File: config.mk
export PLATFORM = asap7
export DESIGN_NAME = as_watchdog
export DESIGN_NICKNAME = d
export VERILOG_FILES = /design/src/rtl/as_watchdog.sv
export SDC_FILE = /design/constraint.sdc
export NUM_CORES = 1
export LEC_CHECK = 0
export BUFFER_PORTS_ARGS = -buffer_cell BUFx2_ASAP7_75t_R
export CAP_MARGIN = 15
export CORE_ASPECT_RATIO = 0.8
export CORE_MARGIN = 2
export CORE_UTILIZATION = 57
export CORNER = TC
export DETAILED_ROUTE_END_ITERATION = 12
export GPL_TIMING_DRIVEN = 0
export HOLD_SLACK_MARGIN = 5.0
export PLACE_DENSITY = 0.79
export SLEW_MARGIN = 30
export SYNTH_ARGS = -nofsm -noshare
export SYNTH_HDL_FRONTEND = slang
export SYNTH_SLANG_ARGS = --single-unit
File: constraint.sdc
# times in ps, capacitances in fF
create_clock -name clk -period 300 [get_ports clk]
set_input_delay 15 -clock clk [delete_from_list [all_inputs] [get_ports clk]]
set_output_delay 15 -clock clk [all_outputs]
set_load 2 [all_outputs]
File: src/rtl/as_watchdog.sv
// AS heartbeat watchdog: arms on a heartbeat edge train, trips on timeout.
// Optional minimum-interval check with `define AS_WDG_WINDOW_EN.
//
// Ports:
//   clk          rising-edge clock
//   reset        synchronous active-high reset
//   Heartbeat    async toggle from the AS computer (both edges count)
//   Fault_clear  single-cycle request to leave TRIPPED
//   Watchdog     1 = AS healthy (registered, glitch-free)
//   Wdg_state    00 IDLE, 01 ARMING, 10 OK, 11 TRIPPED
//   Fault_code   00 none, 01 timeout, 10 too-fast edge
module as_watchdog #(
    parameter int TIMEOUT_CYCLES    = 1000,
    parameter int ARM_EDGES         = 4,
    parameter int MIN_PERIOD_CYCLES = 10
) (
    input  logic       clk,
    input  logic       reset,
    input  logic       Heartbeat,
    input  logic       Fault_clear,
    output logic       Watchdog,
    output logic [1:0] Wdg_state,
    output logic [1:0] Fault_code
);

    localparam int TW = $clog2(TIMEOUT_CYCLES + 1);
    localparam int CW = $clog2(ARM_EDGES + 1);

    typedef enum logic [1:0] {
        S_IDLE = 2'b00,
        S_ARM  = 2'b01,
        S_OK   = 2'b10,
        S_TRIP = 2'b11
    } state_t;

    localparam logic [1:0] FC_NONE    = 2'b00;
    localparam logic [1:0] FC_TIMEOUT = 2'b01;
    localparam logic [1:0] FC_FAST    = 2'b10;

    state_t          r_state;
    logic            r_sync1;
    logic            r_sync2;
    logic            r_sync3;
    logic [TW-1:0]   r_timer;
    logic [CW-1:0]   r_cnt;
    logic [1:0]      r_fault;
    logic            r_wdg;

    state_t          w_nstate;
    logic [1:0]      w_nfault;
    logic [CW-1:0]   w_ncnt;
    logic [CW-1:0]   w_cnt_inc;
    logic            w_edge;
    logic            w_timeout;
    logic            w_too_fast;
    logic            w_clear;

    assign w_edge    = r_sync2 ^ r_sync3;
    assign w_timeout = (r_timer == TW'(TIMEOUT_CYCLES - 1));
    assign w_cnt_inc = r_cnt + CW'(1);
    assign w_clear   = (r_state == S_TRIP) && Fault_clear;

`ifdef AS_WDG_WINDOW_EN
    assign w_too_fast = w_edge &&
                        (r_timer < TW'(MIN_PERIOD_CYCLES - 1));
`else
    assign w_too_fast = 1'b0;
`endif

    // Next-state logic; an edge outranks a same-cycle timeout.
    always_comb begin
        w_nstate = r_state;
        w_nfault = r_fault;
        w_ncnt   = r_cnt;
        case (r_state)
            S_IDLE: begin
                if (w_edge) begin
                    w_ncnt   = CW'(1);
                    w_nstate = (ARM_EDGES == 1) ? S_OK : S_ARM;
                end
            end
            S_ARM, S_OK: begin
                if (w_too_fast) begin
                    w_nstate = S_TRIP;
                    w_nfault = FC_FAST;
                end else if (w_edge) begin
                    if (r_state == S_ARM) begin
                        w_ncnt = w_cnt_inc;
                        if (w_cnt_inc >= CW'(ARM_EDGES)) begin
                            w_nstate = S_OK;
                        end
                    end
                end else if (w_timeout) begin
                    w_nstate = S_TRIP;
                    w_nfault = FC_TIMEOUT;
                end
            end
            S_TRIP: begin
                if (Fault_clear) begin
                    w_nstate = S_IDLE;
                    w_nfault = FC_NONE;
                    w_ncnt   = '0;
                end
            end
            default: w_nstate = S_IDLE;
        endcase
    end

    always_ff @(posedge clk) begin
        if (reset) begin
            r_sync1 <= 1'b0;
            r_sync2 <= 1'b0;
            r_sync3 <= 1'b0;
            r_state <= S_IDLE;
            r_fault <= FC_NONE;
            r_cnt   <= '0;
            r_timer <= '0;
            r_wdg   <= 1'b0;
        end else begin
            r_sync1 <= Heartbeat;
            r_sync2 <= r_sync1;
            r_sync3 <= r_sync2;
            r_state <= w_nstate;
            r_fault <= w_nfault;
            r_cnt   <= w_ncnt;
            // Watchdog tracks the state register entering/leaving OK.
            r_wdg   <= (w_nstate == S_OK);
            if (w_clear || w_edge) begin
                r_timer <= '0;
            end else if (r_timer != TW'(TIMEOUT_CYCLES)) begin
                r_timer <= r_timer + TW'(1);
            end
        end
    end

    assign Watchdog   = r_wdg;
    assign Wdg_state  = r_state;
    assign Fault_code = r_fault;

endmodule

File: asap7_excerpts/config.mk
# Some lines of asap7/config.mk
# The design's config.mk overrides what is set with ?=.
export DONT_USE_CELLS          = *x1p*_ASAP7* *xp*_ASAP7*
export DONT_USE_CELLS          += SDF* ICG*
export PLACE_DENSITY ?= 0.60
export MIN_ROUTING_LAYER       ?= M2
export MIN_CLK_ROUTING_LAYER   ?= M4
export MAX_ROUTING_LAYER       ?= M7
File: asap7_excerpts/tech.lef
# Some lines of asap7/lef/asap7_tech_1x_201209.lef
LAYER M2
  TYPE ROUTING ;
  DIRECTION HORIZONTAL ;
  WIDTH 0.018 ;
  PITCH 0.045 0.036 ;
END M2
LAYER M3
  TYPE ROUTING ;
  DIRECTION VERTICAL ;
  PITCH 0.036 ;
  WIDTH 0.018 ;
END M3
LAYER M4
  TYPE ROUTING ;
  DIRECTION HORIZONTAL ;
  PITCH 0.048 ;
  WIDTH 0.024 ;
END M4
LAYER M5
  TYPE ROUTING ;
  DIRECTION VERTICAL ;
  PITCH 0.048 ;
  WIDTH 0.024 ;
END M5
LAYER M6
  TYPE ROUTING ;
  DIRECTION HORIZONTAL ;
  PITCH 0.064 ;
  WIDTH 0.032 ;
END M6
LAYER M7
  TYPE ROUTING ;
  DIRECTION VERTICAL ;
  PITCH 0.064 ;
  WIDTH 0.032 ;
  TYPE ROUTING ;
  DIRECTION VERTICAL ;
END M7
# Some lines of asap7/lef/asap7sc7p5t_28_R_1x_220121a.lef
SITE asap7sc7p5t
  CLASS CORE ;
  SIZE 0.054 BY 0.270 ;
END asap7sc7p5t
File: asap7_excerpts/setRC.tcl
# Some lines of asap7/setRC.tcl
# Resistance in kohm and capacitance in fF, per um of wire. Final timing uses extracted values instead.
set_layer_rc -layer M2 -resistance 4.62311E-02 -capacitance 1.84542E-01
set_layer_rc -layer M3 -resistance 3.63251E-02 -capacitance 1.53955E-01
set_layer_rc -layer M4 -resistance 2.03083E-02 -capacitance 1.89434E-01
set_layer_rc -layer M5 -resistance 1.93005E-02 -capacitance 1.71593E-01
set_layer_rc -layer M6 -resistance 1.18619E-02 -capacitance 1.76146E-01
set_layer_rc -layer M7 -resistance 1.25311E-02 -capacitance 1.47030E-01
set_wire_rc -signal -resistance 3.23151E-02 -capacitance 1.73323E-01
set_wire_rc -clock -resistance 5.13971E-02 -capacitance 1.44549E-01
File: asap7_excerpts/cells.lib
/* Parts of the Liberty data used for synthesis and timing (excerpt, values as in the source). It
   holds, for a selection of cell families, the type with the most total area after synthesis of the
   first run. Some cells of the worst setup path after synthesis of the first run are included.
   Delay tables are given for some arcs of that path. Units and nominal conditions, the same in each
   file, are given once. Everything else is left out. */
/* asap7/lib/NLDM/asap7sc7p5t_SEQ_RVT_TT_nldm_220123.lib */
library (asap7sc7p5t_SEQ_RVT_TT_nldm_220123) {
  delay_model : table_lookup;
  capacitive_load_unit (1,ff);
  leakage_power_unit : "1pW";
  time_unit : "1ps";
  voltage_unit : "1V";
  nom_temperature : 25;
  nom_voltage : 0.7;
  operating_conditions (PVT_0P7V_25C) {
    process : 1;
    temperature : 25;
    voltage : 0.7;
  }
  cell (DFFHQNx1_ASAP7_75t_R) {
    area : 0.2916;
    leakage_power () {
      value : 229.737;
    }
    pin (QN) {
      direction : output;
      function : "IQN";
      max_capacitance : 46.08;
    }
    pin (CLK) {
      direction : input;
      capacitance : 0.474736;
    }
    pin (D) {
      direction : input;
      capacitance : 0.558822;
    }
    ff (IQN,IQNN) {
      clocked_on : "CLK";
      next_state : "!D";
    }
  }
}
/* asap7/lib/NLDM/asap7sc7p5t_SIMPLE_RVT_TT_nldm_211120.lib.gz */
library (asap7sc7p5t_SIMPLE_RVT_TT_nldm_211120) {
  lu_table_template (delay_template_7x7_x1) {
    variable_1 : input_net_transition;
    variable_2 : total_output_net_capacitance;
  }
  cell (AND2x4_ASAP7_75t_R) {
    area : 0.1458;
    pin (Y) {
      direction : output;
      function : "(A * B)";
      max_capacitance : 184.32;
      timing () {
        related_pin : "B";
        timing_sense : positive_unate;
        timing_type : combinational;
        cell_rise (delay_template_7x7_x1) {
          index_1 ("5, 10, 20, 40, 80, 160, 320");
          index_2 ("2.88, 5.76, 11.52, 23.04, 46.08, 92.16, 184.32");
          values ( \
            "18.6756, 22.2682, 28.5449, 40.2857, 63.2685, 109.031, 200.424", \
            "20.1789, 23.7591, 30.0405, 41.7883, 64.7817, 110.548, 201.936", \
            "23.3771, 26.9482, 33.2286, 44.9868, 67.9941, 113.772, 205.17", \
            "28.2726, 31.9331, 38.3142, 50.109, 73.11, 118.879, 210.289", \
            "34.775, 38.4717, 44.768, 56.6828, 79.77, 125.643, 216.998", \
            "43.2358, 47.1337, 53.5716, 65.3114, 88.4222, 134.665, 225.958", \
            "53.4335, 57.8262, 64.5998, 76.3532, 99.2799, 145.099, 236.736" \
          );
        }
      }
    }
    pin (A) {
      direction : input;
      capacitance : 1.02282;
    }
    pin (B) {
      direction : input;
      capacitance : 0.986417;
    }
  }
  cell (AND3x1_ASAP7_75t_R) {
    area : 0.08748;
    leakage_power () {
      value : 100.76;
    }
    pin (Y) {
      direction : output;
      function : "(A * B * C)";
      max_capacitance : 46.08;
    }
    pin (A) {
      direction : input;
      capacitance : 0.589755;
    }
    pin (B) {
      direction : input;
      capacitance : 0.553015;
    }
    pin (C) {
      direction : input;
      capacitance : 0.55229;
    }
  }
  cell (OR5x2_ASAP7_75t_R) {
    area : 0.13122;
    pin (Y) {
      direction : output;
      function : "(A) + (B) + (C) + (D) + (E)";
      max_capacitance : 92.16;
      timing () {
        related_pin : "C";
        timing_sense : positive_unate;
        timing_type : combinational;
        cell_fall (delay_template_7x7_x1) {
          index_1 ("5, 10, 20, 40, 80, 160, 320");
          index_2 ("1.44, 2.88, 5.76, 11.52, 23.04, 46.08, 92.16");
          values ( \
            "53.2552, 58.4518, 66.5932, 79.506, 101.259, 140.421, 215.876", \
            "54.3996, 59.6057, 67.7234, 80.67, 102.407, 141.558, 217.028", \
            "56.4595, 61.6536, 69.7851, 82.7386, 104.453, 143.644, 219.075", \
            "60.275, 65.476, 73.6096, 86.5633, 108.294, 147.463, 222.909", \
            "67.45, 72.6441, 80.8973, 93.8941, 115.574, 154.689, 230.117", \
            "78.4742, 83.9434, 92.4244, 105.734, 127.87, 167.446, 242.964", \
            "95.5732, 101.402, 110.337, 124.062, 146.589, 186.541, 262.612" \
          );
        }
      }
    }
    pin (A) {
      direction : input;
      capacitance : 0.517105;
    }
    pin (B) {
      direction : input;
      capacitance : 0.469478;
    }
    pin (C) {
      direction : input;
      capacitance : 0.467634;
    }
    pin (D) {
      direction : input;
      capacitance : 0.469152;
    }
    pin (E) {
      direction : input;
      capacitance : 0.506193;
    }
  }
  cell (XOR2x2_ASAP7_75t_R) {
    area : 0.16038;
    leakage_power () {
      value : 239.295;
    }
    pin (Y) {
      direction : output;
      function : "(A * !B) + (!A * B)";
      max_capacitance : 92.16;
    }
    pin (A) {
      direction : input;
      capacitance : 0.920837;
    }
    pin (B) {
      direction : input;
      capacitance : 0.972031;
    }
  }
}
* Word-level counts from Yosys, hierarchy flattened
Index checks and enable logic that the tools add are counted.
** Cells by class
- Add/subtract/negate cells :: 2
- Magnitude comparators :: 1
- Equal/unequal tests :: 12
- Muxes and demuxes :: 16
- Bitwise operators :: 1
- Reduce and logical (&&, ||, !) cells :: 8
** Operator list (count)
- two-way mux 2 bit :: 9
- two-way mux 3 bit :: 4
- inequality test 2 bit, second input constant :: 6
- adder 10 x 1 -> 10 bit, second input constant :: 1
- == test 10 bit, second input constant :: 1
- inequality test 10 bit, second input constant :: 1
- one-hot mux 3 bit (3 select lines) :: 1
- AND reduction 4 bit :: 2
- == test 2 bit, second input constant :: 3
- one-hot mux 2 bit (3 select lines) :: 1
- one-hot mux 2 bit (2 select lines) :: 1
- OR reduction 2 bit :: 2
- adder 3 x 1 -> 3 bit, second input constant :: 1
- greater-or-equal comparator 3 bit, second input constant :: 1
- == test 2 x 1 -> 1 bit, second input constant :: 1
- logical NOT 2 bit :: 1
- nonzero test 2 bit :: 1
- logical AND 1 bit :: 1
- logical OR 1 bit :: 1
- bitwise XOR 1 bit :: 1
** Word-level totals
- Register bits after elaboration :: 21
- Input bits :: 4
- Output and inout bits :: 5
- Logic and storage cells :: 48

* Logic depth before layout (Yosys ltp)
Gate-level depths: netlist of the first run.
- Word-level depth :: 7
- Mapped depth :: 5
- Mapped depth without buffers :: 4

* Worst setup path after synthesis of the first run
No wires, ideal clock.
- Path kind :: register to register
- Start point :: register r_timer[1]
- End point :: register r_timer[9]
- Library setup time :: 17.5 ps
- Arrival time :: 237.0 ps
- Required time :: 282.5 ps
- Slack :: 45.5 ps
- Cell stages (with the launch flop) :: 5
- Path buffers :: 0
- Period minus slack after synthesis :: 254.5 ps
- Path through :: DFFHQNx1 OR5x2 OR5x1 XOR2x2 AND2x4
** Between the ends
- Word-level cells in the longest chain between the ends :: 1
- Elaborated cells between the ends (all ways) :: 2
- Those cells by class :: 1 x add/sub; 1 x eq/ne
** Ends and longest elaborated chain
- start: declaration :: RTL line 44 : logic [TW-1:0] r_timer;
- start signal: assignment :: RTL line 131 : r_timer <= r_timer + TW'(1);
- adder 10 x 1 -> 10 bit / inequality test 10 bit (equally long branches) :: RTL line 131, 130
Parallel ways exist; a longest one is shown, timed or not.
A chain may end at the register's enable or synchronous reset.

* Final worst setup path of the first run
Same ends and word-level chain as after synthesis.

* The excerpt's cells in the synthesized netlist of the first run
** Instances and area
- DFFHQNx1 :: count 20, total area 5.832 µm²
- AND3x1 :: count 11, total area 0.962 µm²
- XOR2x2 :: count 4, total area 0.642 µm²
- AND2x4 :: count 1, total area 0.146 µm²
- OR5x2 :: count 1, total area 0.131 µm²
- other types (25) :: count 66, total area 6.167 µm²
- all cells :: count 103, total area 13.880 µm²

* Cell delays on the worst setup path before layout of the first run
No wires, ideal clock.
** Start of the path
- Path kind :: register to register
- Clock arrival at the launching flip-flop :: 0.0 ps
** Arcs
- DFFHQNx1 :: pins CLK -> QN, transitions rise -> fall, slew at the input 0.0 ps, output load 3.53 fF, cell delay 60.0 ps, arrival at the output 60.0 ps
- OR5x2 :: pins C -> Y, transitions fall -> fall, slew at the input 39.1 ps, output load 3.68 fF, cell delay 67.5 ps, arrival at the output 127.5 ps
- OR5x1 :: pins E -> Y, transitions fall -> fall, slew at the input 28.5 ps, output load 1.51 fF, cell delay 54.7 ps, arrival at the output 182.2 ps
- XOR2x2 :: pins B -> Y, transitions fall -> rise, slew at the input 22.2 ps, output load 0.99 fF, cell delay 37.2 ps, arrival at the output 219.4 ps
- AND2x4 :: pins B -> Y, transitions rise -> rise, slew at the input 11.1 ps, output load 0.56 fF, cell delay 17.6 ps, arrival at the output 237.0 ps
** End of the path
- Arrival time :: 237.0 ps
- Required time :: 282.5 ps
- Slack :: 45.5 ps

==> flow_metrics.env, run 1 <==
export IMPL_drt_iter0_drc=0
export IMPL_regToRegStartpoint="r_timer[1]"
export IMPL_holdPathEnd="Fault_code[0]"
export IMPL_root_buffer="BUFx2"
export IMPL_hold_viol=0
export IMPL_fmax_mhz=3760
export IMPL_worst_slew_pin_slew_ps=111
export IMPL_final_util_pct=72.1
export IMPL_worstRegToRegCells=4
export IMPL_async_reset_ff_share_pct=0
export IMPL_cp_slowest_cell="DFFHQNx1"
export IMPL_insertion_delay_ps=48
export IMPL_hold_path_depth=4
export IMPL_port_buffers=6
export IMPL_min_from="reset"
export IMPL_period_share_pct=88.6
export IMPL_p_leak_nw=13.6
export IMPL_dr_pass1_iters=1
export IMPL_synth_seq_area_share_pct=42.0
export IMPL_core_area_um2=22.1
export IMPL_grtUsageTotal_pct=3.56
export IMPL_crit_chain="OR5x2 > OR5x1 > XOR2x2 > AND2x4"
export IMPL_max_cap_violations=0
export IMPL_cp_end_kind="register"
export IMPL_ys_top_cells_by_area="DFFHQNx1 42%, AND3x1 6.9%, AND2x2 5.0%"
export IMPL_multi_input_area_um2=7.26
export IMPL_synth_flop_cell="DFFHQNx1"
export IMPL_synth_simple_area_share_pct=32.1
export IMPL_wl_m2_um=94
export IMPL_avgRoutedWirePerCell_um=1.44
export IMPL_fin_crit_ps=266
export IMPL_dp_cells=139
export IMPL_cts_buffer_depth=2
export IMPL_antenna_cells=0
export IMPL_wl_m4_um=19
export IMPL_cts_tree="done"
export IMPL_vias=944
export IMPL_hold_class="in2reg"
export IMPL_rows=15
export IMPL_clkSinkCount=20
export IMPL_outcome="completed"
export IMPL_synthCells=103
export IMPL_ctsHoldBuffers=6
export IMPL_cpPeakStageDelay_ps=73
export IMPL_rsz0062_at_grt="false"
export IMPL_hold_ws_ps=12.3
export IMPL_synth_compound_area_share_pct=15.5
export IMPL_htree_levels=1
export IMPL_power_density_mw_per_mm2=9020
export IMPL_clock_skew_ps=5.58
export IMPL_drive_above_1_share_pct=34.5
export IMPL_vias_per_cell=6.34
export IMPL_peakVddDrop_uv=4800
export IMPL_synthXorXnorAreaFrac_pct=4.62
export IMPL_setup_viol=0
export IMPL_grt_pass1_wl_um=356
export IMPL_synth_top_area_cell="DFFHQNx1"
export IMPL_cp_max_fo=6
export IMPL_worstPathRequired_ps=338
export IMPL_slew_viol_final=0
export IMPL_tns_ps=0
export IMPL_critPathArrivalTime_ps=304
export IMPL_wl_um=214
export IMPL_yosys_warnings=1
export IMPL_synth_cell_types=30
export IMPL_numCtsBuffers=3
export IMPL_synth_top_cells_by_count="20 x DFFHQNx1, 12 x INVx1, 11 x AND3x1"
export IMPL_final_cells=149
export IMPL_synth_comb_area_leader="simple AND/OR/NAND/NOR gates"
export IMPL_drc_errors=0
export IMPL_syn_area_um2=13.9
export IMPL_gp_congestion=0.491
export IMPL_initial_core_util_pct=62.8
export IMPL_dp_hpwl_um=156
export IMPL_slew_headroom_pct=65.2
export IMPL_ys_seq_elements=20
export IMPL_yosys_area_top_type_share_pct=42.0
export IMPL_yosysMostFrequentCell="DFFHQNx1"
export IMPL_cts_resized=0
export IMPL_clk_pin_slew_worst_paths_ps=37
export IMPL_worstReg2RegEnd="r_timer[9]"
export IMPL_critPathKind="reg2reg"
export IMPL_regArea_um2=5.83
export IMPL_grt_max_degree=13
export IMPL_fillers=128
export IMPL_io_pins=9
export IMPL_ant_nets=0
export IMPL_rrSetupSlack_ps=34
export IMPL_grt_overflow=0
export IMPL_syn_to_final_growth_pct=14.7
export IMPL_critPathLaunchType="register"
export IMPL_avgSynthCellArea_um2=0.135
export IMPL_fin_nets=124
export IMPL_grt_pass1_vias=863
export IMPL_die_area_um2=80.1
export IMPL_die_w_um=9.52
export IMPL_syn_nets=107
export IMPL_post_cts_setup_buffer_count=0
export IMPL_yosys_area_share_adder_pct=0
export IMPL_wl_m3_um=92
export IMPL_die_height_um=8.41
[worst max-delay path, delay by kind of cell, from the launching register on]
family	cells	cell delay, ps
simple gates	3	145
flops	1	73
xor+xnor	1	38
[state kept, by name (all words and copies together), names as in the netlist]
signal / count
r_sync2: 1
Watchdog: 1
r_sync3: 1
r_cnt: 3
Fault_code: 1
r_timer: 10
Wdg_state: 2
r_sync1: 1
[cell usage in the layout, fill, tap and decap left out, drive strengths merged, types with 3 or more instances in the layout]
cell type  count
DFFHQN        20
BUF           18
INV           13
AND3          11
AND2           9
NAND2          7
OR3            5
XOR2           4
OA21           4
NOR2           3
[area by class of cell]
type | count | area share (%)
Buffer | 3 | 1.37
Clock buffer | 3 | 1.37
Clock inverter | 1 | 0.458
Inverter | 12 | 3.30
Multi-Input combinational cell | 67 | 45.6
Sequential cell | 20 | 36.6
Tap cell | 30 | 5.49
Tie cell | 1 | 0.275
Timing Repair Buffer | 12 | 5.49
[cell families (layout without fill, tap and decap cells)]
logic type | count (synthesis) | in the layout
AND/OR/NAND/NOR | 46 | 46
flip-flops | 20 | 20
AO/OA/AOI/OAI | 17 | 17
buffers and inverters | 15 | 31
XOR/XNOR | 4 | 4
other | 1 | 1
[power breakdown]
| part | switching [mW] | internal (mW) |
|---|---|---|
| clock network | 0.0252 | 0.0118 |
| logic | 0.00988 | 0.0107 |
| registers | 0.00357 | 0.0825 |
[layer usage]
metal  GRT usage, %  share of wire, %  up-vias
M1                -                 -      384
M2             7.61                44      514
M3             6.28                43       36
M4             2.15               8.9       10
M5             1.48               3.3        0
M6                0                 0        0
M7                0                 0        -
[worst max-delay path by stage]
| stage | start | end | slack, ps | depth (start not counted) |
|---|---|---|---|---|
| after floorplan | r_timer[1] | r_timer[9] | 45 | 4 |
| after CTS | r_timer[1] | r_timer[9] | 37 | 4 |
| after global placement | r_timer[1] | r_timer[9] | 39 | 4 |
| after global routing | r_timer[1] | r_timer[9] | 31 | 4 |
| after detailed placement | r_timer[1] | r_timer[9] | 37 | 4 |
| final | r_timer[1] | r_timer[9] | 34 | 4 |
[metrics by stage]
step	worst slack, ps	cell area [um^2]	total power, mW
after global placement	39.2	15.2	0.109
after detailed placement	36.8	15.2	0.109
after CTS	36.9	15.9	0.144
after global routing	30.7	15.9	0.148
final	34.3	15.9	0.144
after floorplan	45.5	13.9	0.105
Note: power is estimated with default switching activity, not from simulation.
==> run 2: changes to the inputs <==
--- a/config.mk
+++ b/config.mk
@@ -5,16 +5,17 @@
 export SDC_FILE = /design/constraint.sdc
 export NUM_CORES = 1
 export LEC_CHECK = 0
+export ABC_AREA = 1
 export BUFFER_PORTS_ARGS = -buffer_cell BUFx2_ASAP7_75t_R
 export CAP_MARGIN = 15
 export CORE_ASPECT_RATIO = 0.8
 export CORE_MARGIN = 2
-export CORE_UTILIZATION = 57
+export CORE_UTILIZATION = 58
 export CORNER = TC
 export DETAILED_ROUTE_END_ITERATION = 12
 export GPL_TIMING_DRIVEN = 0
 export HOLD_SLACK_MARGIN = 5.0
-export PLACE_DENSITY = 0.79
+export PLACE_DENSITY = 0.8
 export SLEW_MARGIN = 30
 export SYNTH_ARGS = -nofsm -noshare
 export SYNTH_HDL_FRONTEND = slang
==> flow_metrics.env, run 2 <==
export IMPL_worstPathRequired_ps=342
export IMPL_yosys_warnings=1
export IMPL_rows=16
export IMPL_setup_ws_ps=73.7
export IMPL_port_buffers=6
export IMPL_synth_top_cells_by_count="20 x DFFHQNx1, 17 x INVx1, 16 x NAND2x1"
export IMPL_avgRoutedWirePerCell_um=1.31
export IMPL_grtUsageTotal_pct=3.47
export IMPL_top_register="r_timer"
export IMPL_max_cap_violations=0
export IMPL_fin_crit_ps=226
export IMPL_hold_class="in2reg"
export IMPL_synth_top_area_cell="DFFHQNx1"
export IMPL_total_power_mw=0.148
export IMPL_outcome="completed"
export IMPL_ctsHoldBuffers=7
export IMPL_critPathArrivalTime_ps=268
export IMPL_ant_nets=0
export IMPL_clk_pin_slew_worst_paths_ps=38
export IMPL_power_density_mw_per_mm2=8240
export IMPL_die_area_um2=85.2
export IMPL_hold_path_depth=5
export IMPL_rrSetupSlack_ps=74
export IMPL_ys_top_cells_by_area="DFFHQNx1 37%, NAND2x1 8.9%, NOR2x1 6.1%"
export IMPL_regToRegStartpoint="Wdg_state[0]"
export IMPL_synth_flop_cell="DFFHQNx1"
export IMPL_cp_max_fo=9
export IMPL_fmax_mhz=4420
export IMPL_worstRegToRegCells=6
export IMPL_async_reset_ff_share_pct=0
export IMPL_hold_viol=0
export IMPL_cp_end_kind="register"
export IMPL_synth_seq_area_share_pct=37.0
export IMPL_core_area_um2=25.0
export IMPL_dr_pass1_iters=2
export IMPL_drive_above_1_share_pct=28.6
export IMPL_dp_hpwl_um=179
export IMPL_insertion_delay_ps=49
export IMPL_syn_area_um2=15.8
export IMPL_peakVddDrop_uv=5770
export IMPL_syn_nets=127
export IMPL_final_util_pct=71.9
export IMPL_antenna_cells=0
export IMPL_fillers=125
export IMPL_yosysMostFrequentCell="DFFHQNx1"
export IMPL_slew_viol_final=0
export IMPL_grt_pass1_vias=947
export IMPL_worst_slew_pin_slew_ps=63.5
export IMPL_die_w_um=9.83
export IMPL_grt_pass1_wl_um=389
export IMPL_grt_max_degree=13
export IMPL_holdPathEnd="Fault_code[0]"
export IMPL_htree_levels=1
export IMPL_critPathKind="reg2reg"
export IMPL_cts_resized=0
export IMPL_cts_tree="done"
export IMPL_rsz0062_at_grt="false"
export IMPL_io_pins=9
export IMPL_tns_ps=0
export IMPL_grt_overflow=0
export IMPL_gp_congestion=0.488
export IMPL_syn_to_final_growth_pct=13.8
export IMPL_synth_cell_types=30
export IMPL_synthCells=123
export IMPL_avgSynthCellArea_um2=0.128
export IMPL_final_common_cell="DFFHQNx1"
export IMPL_vias=959
export IMPL_numCtsBuffers=3
export IMPL_fin_nets=145
export IMPL_p_leak_nw=14.5
export IMPL_setup_viol=0
export IMPL_vias_per_cell=5.58
export IMPL_clkSinkCount=20
export IMPL_critPathLaunchType="register"
export IMPL_period_share_pct=75.4
export IMPL_pre_cts_slack_ps=72.5
export IMPL_ys_seq_elements=20
export IMPL_cts_buffer_depth=2
export IMPL_min_from="Fault_clear"
export IMPL_clock_skew_ps=5.30
export IMPL_slew_headroom_pct=80.1
export IMPL_final_cell_mix="20 x DFFHQNx1, 17 x INVx1, 17 x BUFx2"
export IMPL_root_buffer="BUFx2"
export IMPL_drt_iter0_drc=18
export IMPL_wl_um=225
export IMPL_yosys_area_top_type_share_pct=37.0
export IMPL_largest_register_ffs=10
export IMPL_drc_errors=0
export IMPL_post_cts_setup_buffer_count=0
export IMPL_initial_core_util_pct=63.2
export IMPL_die_height_um=8.66
export IMPL_worstReg2RegEnd="r_timer[8]"
-- run 2: changes by cell type after synthesis, moves of 3 or more --
cell	delta
AND2x2	-4
AND3x1	-3
AOI21x1	+5
INVx1	+5
NAND2x1	+9
NOR2x1	+8
NOR2x2	+3
OAI21x1	+6
OR3x1	-3
XOR2x2	-3
-- run 2: per-stage QoR --
step	area, um^2	hold slack (ps)	std cells
after floorplan	15.8	22.0	123
after global placement	17.1	34.5	161
after detailed placement	17.1	34.8	161
after CTS	17.9	12.4	172
after global routing	17.9	11.0	172
final	17.9	13.5	172
-- run 2: worst max path at each step --
| stage | from | end | slack, ps | cells past startpoint |
|---|---|---|---|---|
| after global routing | Wdg_state[0] | r_timer[8] | 69 | 6 |
| after floorplan | Wdg_state[0] | r_timer[8] | 85 | 6 |
| after global placement | Wdg_state[0] | r_timer[8] | 75 | 6 |
| after detailed placement | Wdg_state[0] | r_timer[8] | 73 | 6 |
| after CTS | Wdg_state[0] | r_timer[8] | 74 | 6 |
| final | Wdg_state[0] | r_timer[8] | 74 | 6 |
-- run 2: critical path, stage by stage (launching register included) --
cell and delay [ps]:
DFFHQNx1 83, NOR2x2 26, NAND2x2 22, AND3x4 38, INVx3 10, AO21x2 28
NOR2x2 10
-- run 2: routing by layer --
layer	vias up	track usage, %	routed length (um)
M7	-	0	0
M6	0	0	0
M5	0	0.957	5
M4	8	2.29	20
M3	34	6.44	100
M2	502	7.33	99
M1	415	-	-
-- run 2: logic make-up (layout without fill, tap and decap cells) --
kind of cell           count (synthesis)  after routing  share of synthesized area (%)
AO/OA/AOI/OAI                         23             23                           16.6
buffers and inverters                 23             40                           7.67
XOR/XNOR                               3              3                           3.23
flip-flops                            20             20                           37.0
AND/OR/NAND/NOR                       53             53                           35.2
other                                  1              1                          0.277
-- run 2: area by class of cell --
type,instances,area (um^2),share of cell area [%]
multi-input combinational,79,8.69,48.4
timing repair buffer,13,0.948,5.28
inverter,20,0.933,5.20
sequential,20,5.83,32.5
tie,1,0.0437,0.244
clock buffer,3,0.219,1.22
tap,32,0.933,5.20
clock inverter,1,0.0729,0.406
buffer,3,0.277,1.54
-- run 2: report_power, final --
| group | internal [mW] | switching, mW | total, mW |
|---|---|---|---|
| Clock | 0.0118 | 0.0258 | 0.0376 |
| Combinational | 0.0106 | 0.0134 | 0.0241 |
| Sequential | 0.0823 | 0.00399 | 0.0863 |
| Total | 0.105 | 0.0432 | 0.148 |
==> run 3: changes to the inputs <==
--- a/config.mk
+++ b/config.mk
@@ -5,17 +5,17 @@
 export SDC_FILE = /design/constraint.sdc
 export NUM_CORES = 1
 export LEC_CHECK = 0
-export ABC_AREA = 1
+export ABC_AREA = 0
 export BUFFER_PORTS_ARGS = -buffer_cell BUFx2_ASAP7_75t_R
 export CAP_MARGIN = 15
 export CORE_ASPECT_RATIO = 0.8
 export CORE_MARGIN = 2
-export CORE_UTILIZATION = 58
+export CORE_UTILIZATION = 52
 export CORNER = TC
 export DETAILED_ROUTE_END_ITERATION = 12
 export GPL_TIMING_DRIVEN = 0
 export HOLD_SLACK_MARGIN = 5.0
-export PLACE_DENSITY = 0.8
+export PLACE_DENSITY = 0.76
 export SLEW_MARGIN = 30
 export SYNTH_ARGS = -nofsm -noshare
 export SYNTH_HDL_FRONTEND = slang
==> constraint.sdc (replaced) <==
# times in ps, capacitances in fF
create_clock -name clk -period 200 [get_ports clk]
set_input_delay 10 -clock clk [delete_from_list [all_inputs] [get_ports clk]]
set_output_delay 10 -clock clk [all_outputs]
set_load 2 [all_outputs]
==> flow_metrics.env, run 3 (same netlist as run 1, synthesis figures left out) <==
export IMPL_fin_nets=148
export IMPL_clk_pin_slew_worst_paths_ps=34
export IMPL_cts_tree="done"
export IMPL_internal_power_mw=0.173
export IMPL_grt_max_degree=12
export IMPL_cp_end_kind="register"
export IMPL_final_common_cell="BUFx3"
export IMPL_p_clk_share_pct=26.1
export IMPL_final_cell_mix="24 x BUFx3, 19 x DFFHQNx1, 16 x BUFx2"
export IMPL_critPathBufInv=0
export IMPL_power_frac_comb_pct=18.8
export IMPL_cpPeakStageDelay_ps=67
export IMPL_hold_ws_ps=9.53
export IMPL_avgRoutedWirePerCell_um=1.47
export IMPL_ant_nets=0
export IMPL_clock_skew_ps=3.92
export IMPL_p_leak_nw=18.3
export IMPL_grtUsageTotal_pct=3.61
export IMPL_largest_register_ffs=10
export IMPL_p_switching_mw=0.0592
export IMPL_dr_pass1_iters=2
export IMPL_fin_area_um2=18.4
export IMPL_pre_cts_slack_ps=-59.6
export IMPL_root_buffer="BUFx2"
export IMPL_worstPathRequired_ps=236
export IMPL_seqPwrFrac_pct=55.1
export IMPL_initial_core_util_pct=56.1
export IMPL_hold_class="in2reg"
export IMPL_period_share_pct=120
export IMPL_setup_ws_ps=-40.7
export IMPL_cts_buffer_depth=2
export IMPL_grt_pass1_vias=934
export IMPL_io_pins=9
export IMPL_clkSinkCount=20
export IMPL_core_area_um2=24.7
export IMPL_critPathKind="reg2reg"
export IMPL_setup_viol=16
export IMPL_rows=16
export IMPL_fin_crit_ps=241
export IMPL_slew_viol_final=0
export IMPL_slew_headroom_pct=85.3
export IMPL_grt_overflow=0
export IMPL_critPathLaunchType="register"
export IMPL_fmax_mhz=4150
export IMPL_rrSetupSlack_ps=-41
export IMPL_power_density_mw_per_mm2=12600
export IMPL_final_util_pct=74.4
export IMPL_gp_congestion=0.477
export IMPL_violations="setup timing"
export IMPL_numCtsBuffers=3
export IMPL_top_register="r_timer"
export IMPL_syn_to_final_growth_pct=32.5
export IMPL_max_cap_violations=0
export IMPL_p_sw_share_pct=25.5
export IMPL_drt_iter0_drc=27
export IMPL_drc_errors=0
export IMPL_htree_levels=1
export IMPL_antenna_cells=0
export IMPL_cp_slowest_cell="OR5x2"
export IMPL_worst_slew_pin_slew_ps=46.9
export IMPL_port_buffers=6
export IMPL_critPathArrivalTime_ps=277
export IMPL_regArea_um2=5.85
export IMPL_grt_pass1_wl_um=402
export IMPL_crit_chain="OR5x2 > OR5x1 > XOR2x2 > AND2x4"
export IMPL_multi_input_area_um2=7.51
export IMPL_vias_per_cell=5.98
export IMPL_outcome="complete, but fails checks"
export IMPL_cp_top_family="simple AND/OR/NAND/NOR gates"
export IMPL_dp_hpwl_um=152
export IMPL_drive_above_1_share_pct=46.9
export IMPL_die_w_um=9.78
export IMPL_die_area_um2=84.3
export IMPL_vias=1047
export IMPL_insertion_delay_ps=47
export IMPL_cp_max_fo=6
export IMPL_rsz0062_at_grt="true"
export IMPL_wl_um=257
export IMPL_placed_cell_area_um2=15.3
export IMPL_peakVddDrop_uv=7710
export IMPL_die_height_um=8.62
export IMPL_hold_viol=0
export IMPL_fillers=126
run 3: cell types whose count changed in the layout (fill, tap and decap cells not counted), sizes merged, moves of 3 or more:
cell / delta
NAND2: -11
OAI21: -6
AND2: +5
BUF: +23
AOI21: -5
NOR2: -11
OR3: +3
INV: -9
XOR2: +3
run 3: tightest hold or removal path: stages:
cell	delay, ps
BUFx2	13
BUFx2	18
BUFx2	23
OAI22x1	10
run 3: cell type report:
cell class | count | area share, %
flip-flops and latches | 20 | 31.8
repair buffers | 35 | 16.1
clock buffers | 4 | 1.82
tie cells | 1 | 0.238
multi-input cells | 68 | 40.8
plain buffers | 3 | 1.27
inverters | 12 | 2.85
well taps | 32 | 5.08
run 3: path summary, 6_finish.rpt:
check	start	to	cells past startpoint
worst min register to register	r_sync1	r_sync2	1
worst min-delay path	reset	Wdg_state[0]	4
worst max register to register	r_timer[3]	r_timer[9]	4
worst max-delay path	r_timer[3]	r_timer[9]	4
run 3: metrics by stage:
step | cells | setup TNS [ps] | power [mW]
global placement | 141 | -276 | 0.163
finish | 175 | -171 | 0.232
CTS | 169 | -107 | 0.230
global route | 175 | -273 | 0.239
floorplan | 103 | -123 | 0.159
detailed placement | 141 | -292 | 0.164
run 3: metal layers:
layer | global-route usage, % | wire length [um] | part of all wire [%] | vias to the layer above
M1 | - | - | - | 431
M4 | 2.21 | 32 | 12 | 9
M5 | 0.867 | 7 | 2.7 | 0
M2 | 7.87 | 100 | 39 | 545
M7 | 0 | 0 | 0 | -
M6 | 0 | 0 | 0 | 0
M3 | 6.68 | 116 | 45 | 62
run 3: repair_timing:
action,CTS,global route
endpoints found under the hold margin,6,0
hold buffers,5,0
gates resized for setup,1,1
setup buffers,18,6
setup endpoints to repair,15,16
pin swaps,14,15
cloned,1,1
run 3: power by group through the flow:
stage / sequential, mW / clock [mW] / combinational [mW]
after global routing: 0.128 / 0.0655 / 0.0456
final: 0.128 / 0.0606 / 0.0435
after global placement: 0.134 / 0 / 0.0291
after detailed placement: 0.135 / 0 / 0.0293
after CTS: 0.128 / 0.0614 / 0.0411
after floorplan: 0.134 / 0 / 0.0248
